### src/rtl/input_memory_responder_pkg.sv
// Shared constants for the input memory read handshake: a read is accepted when
// req and ack are high in the same cycle, and data returns with a DataValid pulse.
package input_memory_responder_pkg;

  localparam int READ_LATENCY_MIN = 1;
  localparam int READ_LATENCY_MAX = 4;
  localparam int READ_COUNT_WIDTH = 16;

  // Host writes own the array in any cycle they are strobed; reset blocks reads.
  function automatic logic read_accept(input logic req, input logic write_en,
                                       input logic rst_n);
    return req & ~write_en & rst_n;
  endfunction

  function automatic int clamp_latency(input int lat);
    if (lat < READ_LATENCY_MIN) return READ_LATENCY_MIN;
    if (lat > READ_LATENCY_MAX) return READ_LATENCY_MAX;
    return lat;
  endfunction

endpackage

### src/rtl/input_memory_responder_latency_pipe.sv
// Valid/data delay line: an entry pushed in cycle t appears on the output in cycle t+DEPTH.
module latency_pipe #(
  parameter int DEPTH = 2,
  parameter int WIDTH = 8
) (
  input  logic             clk,
  input  logic             reset_n,
  input  logic             i_valid,
  input  logic [WIDTH-1:0] i_data,
  output logic             o_valid,
  output logic [WIDTH-1:0] o_data
);

  logic [DEPTH-1:0] r_valid;
  logic [WIDTH-1:0] r_data [DEPTH];

  // Invalid slots carry zero data so the output is already zero whenever valid is low.
  always_ff @(posedge clk) begin
    if (!reset_n) begin
      r_valid <= '0;
      for (int i = 0; i < DEPTH; i++) r_data[i] <= '0;
    end else begin
      r_valid[0] <= i_valid;
      r_data[0]  <= i_valid ? i_data : '0;
      for (int i = 1; i < DEPTH; i++) begin
        r_valid[i] <= r_valid[i-1];
        r_data[i]  <= r_data[i-1];
      end
    end
  end

  assign o_valid = r_valid[DEPTH-1];
  assign o_data  = r_data[DEPTH-1];

endmodule

### src/rtl/input_memory_responder.sv
// Host-written word array serving fixed-latency user reads through a valid/data delay line.
module input_memory_responder
  import input_memory_responder_pkg::*;
#(
  parameter int INMEM_BYTE_WIDTH    = 1,
  parameter int INMEM_ADDRESS_WIDTH = 6,
  parameter int READ_LATENCY        = 2
) (
  input  logic                            clk,
  input  logic                            reset_n,
  input  logic                            hostWriteEn,
  input  logic [INMEM_ADDRESS_WIDTH-1:0]  hostWriteAdd,
  input  logic [INMEM_BYTE_WIDTH*8-1:0]   hostWriteData,
  input  logic                            inputMemoryReadReq,
  output logic                            inputMemoryReadAck,
  input  logic [INMEM_ADDRESS_WIDTH-1:0]  inputMemoryReadAdd,
  output logic                            inputMemoryReadDataValid,
  output logic [INMEM_BYTE_WIDTH*8-1:0]   inputMemoryReadData,
  output logic [15:0]                     readCount
);

  localparam int DATA_W     = INMEM_BYTE_WIDTH * 8;
  localparam int MEM_DEPTH  = 2 ** INMEM_ADDRESS_WIDTH;
  localparam int PIPE_DEPTH = clamp_latency(READ_LATENCY);

  logic [DATA_W-1:0]           r_mem [MEM_DEPTH];
  logic [READ_COUNT_WIDTH-1:0] r_read_count;
  logic                        w_accept;
  logic [DATA_W-1:0]           w_rd_data;

  // Storage is deliberately outside reset: the host may preload it while reset is held.
  always_ff @(posedge clk) begin
    if (hostWriteEn) r_mem[hostWriteAdd] <= hostWriteData;
  end

  // A write never coexists with an accept, so sampling the array now equals its
  // contents at the end of the accept cycle; later writes cannot reach the pipe.
  assign w_accept  = read_accept(inputMemoryReadReq, hostWriteEn, reset_n);
  assign w_rd_data = w_accept ? r_mem[inputMemoryReadAdd] : '0;

  always_ff @(posedge clk) begin
    if (!reset_n)      r_read_count <= '0;
    else if (w_accept) r_read_count <= r_read_count + 1'b1;
  end

  latency_pipe #(
    .DEPTH (PIPE_DEPTH),
    .WIDTH (DATA_W)
  ) u_latency_pipe (
    .clk     (clk),
    .reset_n (reset_n),
    .i_valid (w_accept),
    .i_data  (w_rd_data),
    .o_valid (inputMemoryReadDataValid),
    .o_data  (inputMemoryReadData)
  );

  assign inputMemoryReadAck = w_accept;
  assign readCount          = r_read_count;

endmodule

### config.mk
export PLATFORM = asap7
export DESIGN_NAME = input_memory_responder
export DESIGN_NICKNAME = d
export VERILOG_FILES = /design/src/rtl/input_memory_responder_pkg.sv /design/src/rtl/input_memory_responder_latency_pipe.sv /design/src/rtl/input_memory_responder.sv
export SDC_FILE = /design/constraint.sdc
export NUM_CORES = 1
export LEC_CHECK = 0
export BUFFER_PORTS_ARGS = -buffer_cell BUFx2_ASAP7_75t_R
export CAP_MARGIN = 10
export CORE_ASPECT_RATIO = 2
export CORE_MARGIN = 3
export CORE_UTILIZATION = 48
export CORNER = BC
export DETAILED_ROUTE_END_ITERATION = 8
export PLACE_DENSITY = 0.65
export SLEW_MARGIN = 0
export SYNTH_ARGS = -nofsm -noshare
export SYNTH_HDL_FRONTEND = slang
export SYNTH_SLANG_ARGS = --single-unit
### constraint.sdc
# times in ps, capacitances in fF
create_clock -name clk -period 420 [get_ports clk]
set_input_delay 42 -clock clk [delete_from_list [all_inputs] [get_ports clk]]
set_output_delay 42 -clock clk [all_outputs]
set_load 5 [all_outputs]
After elaboration in Yosys (flattened, before gate mapping) --
Memories as Yosys holds them, arrays and structs flattened. Index checks and enable logic that the tools add are counted.
Word-level totals: output and inout bits 26, flip-flop bits (word level) 18, input bits 24, memories 2, word-level logic and storage cells 17, RAM bits 528
Cells by class: add/subtract/negate cells 1, bitwise operators 5, mux-type cells 7
Memory list:
- r_mem | depth 64, bits a word 8, rd ports 1, clocked after Yosys merged registers in 0, write ports 1, RTL line input_memory_responder.sv:26 | logic [DATA_W-1:0] r_mem [MEM_DEPTH];
- u_latency_pipe.r_data | depth 2, bits a word 8, rd ports 2, clocked after Yosys merged registers in 0, write ports 2, RTL line input_memory_responder_latency_pipe.sv:15 | logic [WIDTH-1:0] r_data [DEPTH];
Operator list (count):
- $mux W8 | 3
- $add A16 B1 Y16 const B | 1
- $mux W1 | 4
- $and A1 B1 Y1 | 2
- $or A1 B1 Y1 | 2
- $not A1 Y1 | 1

Depth between registers and ports, before layout --
Gate-level depths: netlist of the first run.
depth after elaboration 5, gate-level depth with buffers 9, gate-level depth less buffers 6

Hierarchy --
Synthesis of the first run repeated with hierarchy kept, for this count alone.
Second synthesis, totals: cell total of the unflattened synthesis 2871, area, all modules 363.217 um^2
By module, submodules not included:
- input_memory_responder | area each 353.944 um^2, times used 1, seq. area each 153.965 um^2, cells each 2806
- latency_pipe | area each 9.273 um^2, times used 1, seq. area each 5.249 um^2, cells each 65

Worst setup path after synthesis of the first run --
No wires, ideal clock.
kind register -> register, from reg r_read_count[0], in the netlist readCount[0], to reg r_read_count[15], in the netlist readCount[15], library setup time 14.9 ps, path buffers 1, stages on the path, launching flop included 8, slack 196.0 ps, arrival 209.1 ps, path through DFFHQNx1 OR3x1 OR3x2 OR5x1 BUFx6f OR5x1 XNOR2x1 AND2x4
Between the ends: word-level cells in the longest chain between the ends 1
RTL lines:
- start, declared | RTL line input_memory_responder.sv:27 | logic [READ_COUNT_WIDTH-1:0] r_read_count;
- start signal, assigned | RTL line input_memory_responder.sv:43 | else if (w_accept) r_read_count <= r_read_count + 1'b1;
- $add A16 B1 Y16 | RTL line input_memory_responder.sv:43
No other way between the ends. A chain may end at the register's enable or synchronous reset.

==> impl_metrics.csv, run 1 <==
group,metric,value,unit
synthesis,synth.distinct_cells,31,
timing,slew_headroom,21.4,%
die,core_region_area,741,µm²
power_and_ir_drop,p_comb_share,19.1,%
timing,fmax,3400,MHz
timing,hold_viol,0,
synthesis,ys_warn_count,1,
die,start_util,48.7,%
route,route.detailed.drc,0,
route,m3_length,5030,µm
timing,setup_viol,0,
setup_path,cp_max_fo,82,
die,die_height,44.8,µm
die,die_w,25.4,µm
clock_tree,clock_sinks,546,
global_routing,grt_overflow,0,
power_and_ir_drop,p_sw_share,27.4,%
finish,antenna_cells,0,
timing,finalCritPeriodShare,70.1,%
placed_design,portBuffers,49,
die,die_area,1140,µm²
route,via_per_inst,7.98,
global_routing,grt_pass1_wl,12900,µm
synthesis,synth_comb_area_leader,"simple AND/OR/NAND/NOR gates",
timing,worst_slew_pin_slew,252,ps
power_and_ir_drop,p_leak,230,nW
setup_path,crit_type,"in2reg",
timing,finalClockSkew,8.77,ps
synthesis,syn_area,361,µm²
synthesis,synthAdderAreaFrac,0,%
clock_tree,cts_root_buffer,"BUFx8",
clock_tree,post_cts_resized,0,
synthesis,synth_compound_area_share,21.2,%
route,drt_first_pass_iters,4,
finish,multi_input_area,174,µm²
power_and_ir_drop,power_per_cell_area,13700,nW/µm²
clock_tree,cts_tree,"done",
route,drt-m2-wl,2980,µm
synthesis,synth.net_count,2881,
synthesis,async_flop_share,0,%
placed_design,dp_slack,84.6,ps
power_and_ir_drop,clockPowerShare,27.0,%
placed_design,place_hpwl,6040,µm
timing,period_needed,294,ps
placed_design,gp_congestion,0.606,
synthesis,yosys.area_share.simple,26.8,%
route,drt_iter0_markers,485,
route,dr_total_vias,24100,
power_and_ir_drop,pwr-share-seq,53.9,%
run,drv_cap,0,
finish,seq_area,159,µm²
clock_tree,clkTransAtPathRegs,16,ps
timing,holdWs,8.35,ps
route,post_drt_wl_per_cell,2.97,µm
global_routing,grt_usage,9.06,%
finish,final_nets,2741,
power_and_ir_drop,peakVddDrop,5640,µV
route,routed_wirelength,8960,µm
clock_tree,cts_buffers,25,
synthesis,synthFlopType,"DFFHQNx1",
setup_path,start_kind,"input pin",
power_and_ir_drop,p_sw,1.39,mW
route,wl_m4,664,µm
finish,postLayoutCoreUtil,49.8,%
global_routing,grt_max_degree,83,
die,row_count,142,
timing,slew_violations,0,
die,pin_count,50,
global_routing,grt_pass1_vias,21300,
synthesis,avgSynthCellArea,0.126,µm²
finish,syn2layout_area_growth,2.18,%
synthesis,synth_xor_area_share,0.323,%
timing,fin_ws,126,ps
setup_path,arrival,363,ps
outcome,outcome,"finished clean",
synthesis,ys_seq_elements,546,
clock_tree,htreeDepth,1,
clock_tree,clockBufferDepth,3,
route,final_antenna_net_count,0,
worst_hold_path,hp-class,"in2reg",
setup_path,cp.required,489,ps
timing,final.setup.tns,0,ps
clock_tree,clock_latency,77,ps
finish,n_fill_cell,3685,
timing,rsz0062_at_grt,"false",
synthesis,syn_inst,2857,
synthesis,seq_area_frac_synth,44.1,%
finish,drive_gt1_share,19.6,%
power_and_ir_drop,power.internal,3.68,mW
setup_path,cp-end-kind,"flop",
-- cells by family (layout without fill, tap and decap cells) --
family,count (synthesis),in the layout
AO/OA/AOI/OAI,763,763
XOR/XNOR,7,7
buffers and inverters,457,335
flip-flops,546,546
AND/OR/NAND/NOR,1084,1084
-- power by group through the flow --
stage                     logic, mW  clock network, mW  registers (mW)
after global placement        0.948                  0            2.80
after floorplan               0.866                  0            2.77
after detailed placement      0.955                  0            2.80
final                         0.967               1.37            2.73
after CTS                     0.961               1.37            2.74
after global routing           1.01               1.42            2.75
-- per-stage QoR --
stage / power, mW / std cells / instance area [µm²]
2_1_floorplan: 3.64 / 2857 / 361
3_3_place_gp: 3.75 / 2970 / 358
3_5_place_dp: 3.76 / 2970 / 358
4_1_cts: 5.07 / 3019 / 369
5_1_grt: 5.17 / 3019 / 369
6_report: 5.07 / 3019 / 369
-- worst paths after layout --
path,end,depth (start not counted),slack [ps],startpoint
max,u_latency_pipe.r_data[0][2],8,126,inputMemoryReadAdd[1]
min,u_latency_pipe.r_data[0][1],4,8,inputMemoryReadAdd[5]
max reg2reg,readCount[15],6,182,readCount[0]
min reg2reg,u_latency_pipe.r_valid[1],2,42,u_latency_pipe.r_valid[0]
-- final cells by class --
type | count | area share, %
multi-input combinational | 1854 | 47.2
sequential | 546 | 43.1
clock buffer | 34 | 2.55
inverter | 204 | 2.43
tap | 284 | 2.24
timing repair buffer | 86 | 2.00
clock inverter | 11 | 0.435
-- registers in the layout (all words and copies together), names as in the netlist --
name                    count
readCount                  16
u_latency_pipe.r_data      16
u_latency_pipe.r_valid      2
r_mem                     512
-- cells in the mapped netlist (2+ instances only) --
cell | n | area [µm²]
AND2x2 | 50 | 4.37
OR4x1 | 47 | 4.80
DFFHQNx1 | 546 | 159
XNOR2x2 | 4 | 0.642
NOR2x1 | 306 | 26.8
NAND2x1 | 506 | 44.3
AO33x2 | 42 | 6.12
BUFx4f | 3 | 0.350
AND3x1 | 106 | 9.27
AO21x1 | 401 | 35.1
OR3x1 | 17 | 1.49
OAI21x1 | 5 | 0.583
AO32x1 | 9 | 1.05
AO22x1 | 8 | 1.05
BUFx2 | 238 | 17.4
XNOR2x1 | 3 | 0.525
INVx1 | 203 | 8.88
OR3x2 | 4 | 0.408
BUFx3 | 11 | 0.962
OR5x1 | 19 | 2.22
AOI22x1 | 2 | 0.292
OA211x2 | 139 | 16.2
OR2x2 | 6 | 0.525
OA21x2 | 157 | 16.0
AND4x1 | 19 | 1.94
-- worst max-delay path, cell delays in order --
cell,delay [ps]
BUFx8,20
INVx3,87
BUFx3,38
NAND2x1,8
AO33x2,32
OR4x1,32
AND4x1,18
AO22x1,20
-- what timing repair did --
item / in CTS / in global routing
endpoints found under the hold margin: 16 / 0
setup buffers: 0 / 0
hold buffers: 4 / 0
-- placed cells by master (no fill, tap or decap), drive strengths merged --
| cell | instances |
|---|---|
| OR2 | 7 |
| AOI22 | 2 |
| INV | 213 |
| AND3 | 106 |
| NOR2 | 306 |
| NAND2 | 507 |
| CKINVDC | 2 |
| OA21 | 157 |
| OAI21 | 5 |
| OR3 | 21 |
| OR4 | 47 |
| AO32 | 9 |
| OR5 | 19 |
| AO22 | 8 |
| AO33 | 42 |
| NAND3 | 1 |
| BUF | 120 |
| AO21 | 401 |
| AND4 | 19 |
| OA211 | 139 |
| DFFHQN | 546 |
| AND2 | 51 |
| XNOR2 | 7 |
-- metal layers --
layer | share of wire [%] | GRT usage (%)
M7 | 0 | 0
M6 | 0 | 0
M5 | 3.2 | 2.23
M4 | 7.4 | 1.29
M3 | 56 | 21.8
M2 | 33 | 17.7
No activity file was read; power rests on OpenSTA's default activity.
==> run 2: changes to the inputs <==
--- a/config.mk
+++ b/config.mk
@@ -5,6 +5,7 @@
 export SDC_FILE = /design/constraint.sdc
 export NUM_CORES = 1
 export LEC_CHECK = 0
+export ABC_AREA = 1
 export BUFFER_PORTS_ARGS = -buffer_cell BUFx2_ASAP7_75t_R
 export CAP_MARGIN = 10
 export CORE_ASPECT_RATIO = 2
==> constraint.sdc (replaced) <==
# times in ps, capacitances in fF
create_clock -name clk -period 302 [get_ports clk]
set_input_delay 30.2 -clock clk [delete_from_list [all_inputs] [get_ports clk]]
set_output_delay 30.2 -clock clk [all_outputs]
set_load 5 [all_outputs]
==> impl_metrics.csv, run 2 <==
group,metric,value,unit
synthesis,synth_xor_area_share,0,%
power_and_ir_drop,power_per_cell_area,17000,nW/µm²
finish,antenna_cells,0,
synthesis,synthFlopType,"DFFHQNx1",
clock_tree,clockBufferDepth,3,
synthesis,synth.distinct_cells,27,
synthesis,avgSynthCellArea,0.131,µm²
die,die_w,26.5,µm
power_and_ir_drop,p_leak,260,nW
finish,drive_gt1_share,24.9,%
synthesis,synth_top_area_cell,"DFFHQNx1",
power_and_ir_drop,power,7.06,mW
setup_path,cp_max_fo,16,
timing,fin_ws,91.0,ps
setup_path,cp.required,366,ps
synthesis,seq_area_frac_synth,39.5,%
finish,fin_cells,3351,
setup_path,r2r_cells,5,
synthesis,yosys.area_share.simple,24.8,%
clock_tree,cts_tree,"done",
route,drt_iter0_markers,303,
finish,mostFrequentLayoutCells,"NAND2x1, DFFHQNx1, OA21x2",
worst_hold_path,min_to,"readCount[2]",
die,pin_count,50,
timing,setup_viol,0,
placed_design,portBuffers,49,
timing,period_needed,211,ps
synthesis,synth.most_common_cell,"NAND2x1",
synthesis,synth_compound_area_share,28.5,%
timing,rsz0062_at_grt,"false",
timing,fmax,4740,MHz
clock_tree,clock_sinks,546,
global_routing,grt_max_degree,65,
synthesis,ys_seq_elements,546,
timing,final.setup.tns,0,ps
finish,layout_commonest_cell,"NAND2x1",
route,routed_wirelength,8980,µm
timing,finalClockSkew,10.2,ps
placed_design,place_hpwl,6110,µm
clock_tree,cts_root_buffer,"BUFx8",
global_routing,grt_usage,8.44,%
worst_hold_path,hp-class,"in2reg",
clock_tree,htreeDepth,1,
timing,slew_headroom,51.0,%
outcome,outcome,"finished clean",
setup_path,crit_type,"in2reg",
route,final_antenna_net_count,0,
route,route.detailed.drc,0,
placed_design,place_inst,3281,
setup_path,r2r_slack,94,ps
route,post_drt_wl_per_cell,2.68,µm
clock_tree,clock_latency,79,ps
placed_design,gp_congestion,0.567,
synthesis,netlist.area_leader.share,39.5,%
global_routing,grt_pass1_vias,23000,
finish,top_register,"r_mem",
worst_hold_path,hold_start,"reset_n",
timing,finalCritPeriodShare,69.9,%
finish,design_area,416,µm²
run,drv_cap,0,
die,row_count,150,
die,core_region_area,827,µm²
synthesis,async_flop_share,0,%
synthesis,netlist_top_cells_count,"NAND2x1, DFFHQNx1, OA21x2",
global_routing,grt_pass1_wl,13400,µm
setup_path,start_kind,"input pin",
die,die_area,1240,µm²
power_and_ir_drop,peakVddDrop,7880,µV
route,drt_first_pass_iters,4,
placed_design,placed_area,402,µm²
synthesis,synthAdderAreaFrac,0,%
die,start_util,48.7,%
finish,largest_reg_flops,512,
route,dr_total_vias,25400,
finish,final_nets,3055,
global_routing,grt_overflow,0,
synthesis,syn_area,403,µm²
setup_path,timing.rr.end,"readCount[15]",
synthesis,synth.net_count,3091,
die,die_height,47.0,µm
setup_path,cp-end-kind,"flop",
synthesis,synth_comb_area_leader,"compound AO/OA/AOI/OAI gates",
setup_path,rr_startpoint,"readCount[1]",
clock_tree,clkTransAtPathRegs,19,ps
timing,worst_slew_pin_slew,157,ps
timing,hold_viol,0,
placed_design,dp_slack,40.6,ps
synthesis,ys_warn_count,1,
route,via_per_inst,7.59,
synthesis,synth.area.top_cells,"DFFHQNx1, NAND2x1, OA21x2",
worst_hold_path,hold_depth,4,
finish,syn2layout_area_growth,3.35,%
timing,slew_violations,0,
clock_tree,cts_setup_buffers,0,
clock_tree,cts_buffers,26,
synthesis,syn_inst,3067,
setup_path,arrival,275,ps
## run 2: changes by cell type after synthesis, moves of 72 or more
| cell | change |
|---|---|
| AND3x1 | -72 |
| AO21x1 | -367 |
| AOI21x1 | +312 |
| BUFx2 | -125 |
| INVx1 | -135 |
| NAND2x1 | +300 |
| OA211x2 | -138 |
| OA21x2 | +340 |
| OAI21x1 | +203 |
## run 2: timing repair
item                      4_1_cts  5_1_grt
resized for setup               0        0
hold buffers                   22        0
hold endpoints to repair       83        0
## run 2: report_power, final
group | internal (mW) | switching [mW]
Sequential | 3.29 | 0.300
Combinational | 0.702 | 0.687
Clock | 1.09 | 0.991
Total | 5.08 | 1.98
## run 2: layer usage
| layer | track usage [%] | up-vias | wire length [µm] | part of all wire (%) |
|---|---|---|---|---|
| M1 | - | 9919 | - | - |
| M3 | 20.7 | 946 | 5220 | 58 |
| M5 | 1.17 | 0 | 134 | 1.5 |
| M4 | 0.910 | 75 | 488 | 5.4 |
| M7 | 0 | - | 0 | 0 |
| M6 | 0 | 0 | 0 | 0 |
| M2 | 17.0 | 14500 | 3140 | 35 |
## run 2: how the worst max path moves through the flow
| stage | start | end | cells after the start |
|---|---|---|---|
| after global routing | readCount[1] | readCount[15] | 5 |
| after CTS | readCount[1] | readCount[15] | 5 |
| final | hostWriteEn | r_mem[12][2] | 9 |
| after floorplan | readCount[4] | readCount[15] | 6 |
| after global placement | hostWriteEn | r_mem[12][1] | 7 |
| after detailed placement | hostWriteEn | r_mem[12][0] | 7 |
## run 2: kinds of logic (layout without fill, tap and decap cells)
family,Yosys count,count (layout)
flops,546,546
simple gates,1139,1139
buf+inv,328,312
compound gates,1054,1054
## run 2: worst max-delay path, cell delays in order
cell and delay [ps]:
BUFx2 10, BUFx2 13, BUFx2 13, INVx1 9, NOR2x1 17, AND3x1 67
NAND2x1 66, NAND2x1 21, OA21x2 18
## run 2: area by class of cell
type	count	area [µm²]
clock buffers	40	11.4
repair buffers	194	17.9
inverters	70	3.19
fillers	4164	410
clock inverters	8	0.977
flip-flops and latches	546	159
well taps	300	8.75
multi-input cells	2193	215
## run 2: stage by stage
| stage | utilization (%) | hold WS, ps |
|---|---|---|
| final | 50.4 | 4.08 |
| after global routing | 50.4 | 0.548 |
| after global placement | 48.7 | 33.6 |
| after detailed placement | 48.7 | 33.8 |
| after CTS | 50.4 | 0.329 |
| after floorplan | - | 30.7 |
==> run 3: changes to the inputs <==
==> constraint.sdc (replaced) <==
# times in ps, capacitances in fF
create_clock -name clk -period 205 [get_ports clk]
set_input_delay 20.5 -clock clk [delete_from_list [all_inputs] [get_ports clk]]
set_output_delay 20.5 -clock clk [all_outputs]
set_load 5 [all_outputs]
==> impl_metrics.csv, run 3 (same netlist as run 2, synthesis figures left out) <==
group,metric,value,unit
power_and_ir_drop,power,10.3,mW
die,start_util,48.7,%
die,core_region_area,827,µm²
clock_tree,post_cts_resized,0,
die,die_w,26.5,µm
timing,slew_violations,0,
finish,top_register,"r_mem",
route,via_per_inst,7.54,
placed_design,portBuffers,49,
global_routing,grt_usage,9.09,%
worst_hold_path,hp-class,"in2reg",
setup_path,cp_max_fo,6,
die,die_area,1240,µm²
timing,hold_viol,0,
run,drv_cap,0,
setup_path,endpoint,"readCount[13]",
setup_path,cpPeakStageDelay,45,ps
timing,worst_slew_pin_slew,196,ps
setup_path,cp.required,263,ps
worst_hold_path,hold_depth,5,
finish,antenna_cells,0,
setup_path,cp_slowest_cell,"DFFHQNx1",
global_routing,grt_overflow,0,
timing,holdWs,5.59,ps
route,dr_total_vias,25800,
timing,finalClockSkew,11.3,ps
clock_tree,cts_tree,"done",
global_routing,grt_pass1_wl,14200,µm
finish,mostFrequentLayoutCells,"NAND2x1, DFFHQNx1, OA21x2",
setup_path,r2r_slack,7,ps
setup_path,start_kind,"flop",
setup_path,r2r_cells,7,
global_routing,grt_pass1_vias,23700,
finish,largest_reg_flops,512,
power_and_ir_drop,power_per_cell_area,24100,nW/µm²
die,die_height,47.0,µm
setup_path,cp-end-kind,"flop",
route,drt_iter0_markers,365,
route,route.detailed.drc,0,
setup_path,path_cells,"NOR2x1 > AND4x2 > BUFx3 > AND2x2 > AND3x1 > OAI21x1 > AOI21x1",
placed_design,place_hpwl,6870,µm
clock_tree,clock_latency,80,ps
finish,drive_gt1_share,26.5,%
setup_path,cp_num_buf_inv,1,
timing,rsz0062_at_grt,"false",
timing,finalCritPeriodShare,96.4,%
timing,slew_headroom,38.7,%
die,row_count,150,
route,final_antenna_net_count,0,
finish,fin_cells,3419,
clock_tree,clkTransAtPathRegs,15,ps
route,routed_wirelength,9620,µm
setup_path,crit_type,"reg2reg",
global_routing,grt_max_degree,51,
finish,syn2layout_area_growth,5.49,%
setup_path,timing.rr.end,"readCount[13]",
die,pin_count,50,
finish,layout_commonest_cell,"NAND2x1",
power_and_ir_drop,peakVddDrop,12700,µV
route,drt_first_pass_iters,4,
timing,setup_viol,0,
clock_tree,clockBufferDepth,3,
setup_path,rr_startpoint,"readCount[1]",
clock_tree,cts_root_buffer,"BUFx8",
finish,final_nets,3126,
placed_design,place_inst,3333,
clock_tree,clock_sinks,546,
timing,fmax,5060,MHz
clock_tree,htreeDepth,1,
clock_tree,cts_buffers,25,
route,post_drt_wl_per_cell,2.81,µm
power_and_ir_drop,p_leak,273,nW
outcome,outcome,"finished clean",
setup_path,worstSetupPathDepth,7,
placed_design,gp_congestion,0.605,
setup_path,arrival,256,ps
timing,period_needed,198,ps
setup_path,critPathLaunch,"readCount[1]",
finish,n_fill_cell,4143,
setup_path,cp_top_family,"simple AND/OR/NAND/NOR gates",
==> run 3: cell types whose count changed in the layout (fill, tap and decap cells not counted), sizes merged <==
cell	delta
BUF	+74
CKINVDC	-1
INV	-5
==> run 3: worst min-delay path by stage <==
stage	end	start
4_1_cts	readCount[10]	reset_n
6_report	readCount[10]	reset_n
2_1_floorplan	u_latency_pipe.r_valid[0]	inputMemoryReadReq
5_1_grt	readCount[10]	reset_n
3_3_place_gp	u_latency_pipe.r_valid[1]	u_latency_pipe.r_valid[0]
3_5_place_dp	u_latency_pipe.r_valid[1]	u_latency_pipe.r_valid[0]
==> run 3: worst min-delay path, delay by kind of cell <==
family                 cells  cell delay [ps]
buffers and inverters      4               56
AO/OA/AOI/OAI              1               15
==> run 3: cell type report <==
class	count	area (µm²)	area share, %
multi-input cells	2193	215	50.6
clock inverters	2	0.146	0.0343
inverters	70	3.19	0.751
flip-flops and latches	546	159	37.5
well taps	300	8.75	2.06
clock buffers	42	10.7	2.51
repair buffers	266	28.1	6.62
==> run 3: layer usage <==
| layer | GRT usage, % | vias to the layer above | wire length [µm] |
|---|---|---|---|
| M3 | 22.6 | 968 | 5650 |
| M6 | 0 | 0 | 0 |
| M1 | - | 10100 | - |
| M5 | 1.86 | 0 | 259 |
| M7 | 0 | - | 0 |
| M2 | 17.5 | 14700 | 3180 |
| M4 | 1.10 | 91 | 533 |
==> run 3: power breakdown <==
group | internal [mW] | switching [mW] | total (mW)
Combinational | 1.08 | 1.03 | 2.11
Sequential | 4.85 | 0.454 | 5.30
Clock | 1.46 | 1.38 | 2.85
==> run 3: through the flow <==
| step | setup slack, ps | TNS [ps] | utilization, % | area, µm² |
|---|---|---|---|---|
| floorplan | 19.9 | 0 | - | 403 |
| global placement | -7.16 | -20.7 | 49.7 | 411 |
| detailed placement | 2.73 | 0 | 49.7 | 411 |
| CTS | 9.34 | 0 | 51.4 | 425 |
| global route | 3.50 | 0 | 51.4 | 425 |
| finish | 7.30 | 0 | 51.4 | 425 |
==> run 3: what timing repair did <==
item | 4_1_cts | 5_1_grt
hold buffers | 42 | 0
hold endpoints to repair | 286 | 0
setup buffers | 0 | 0
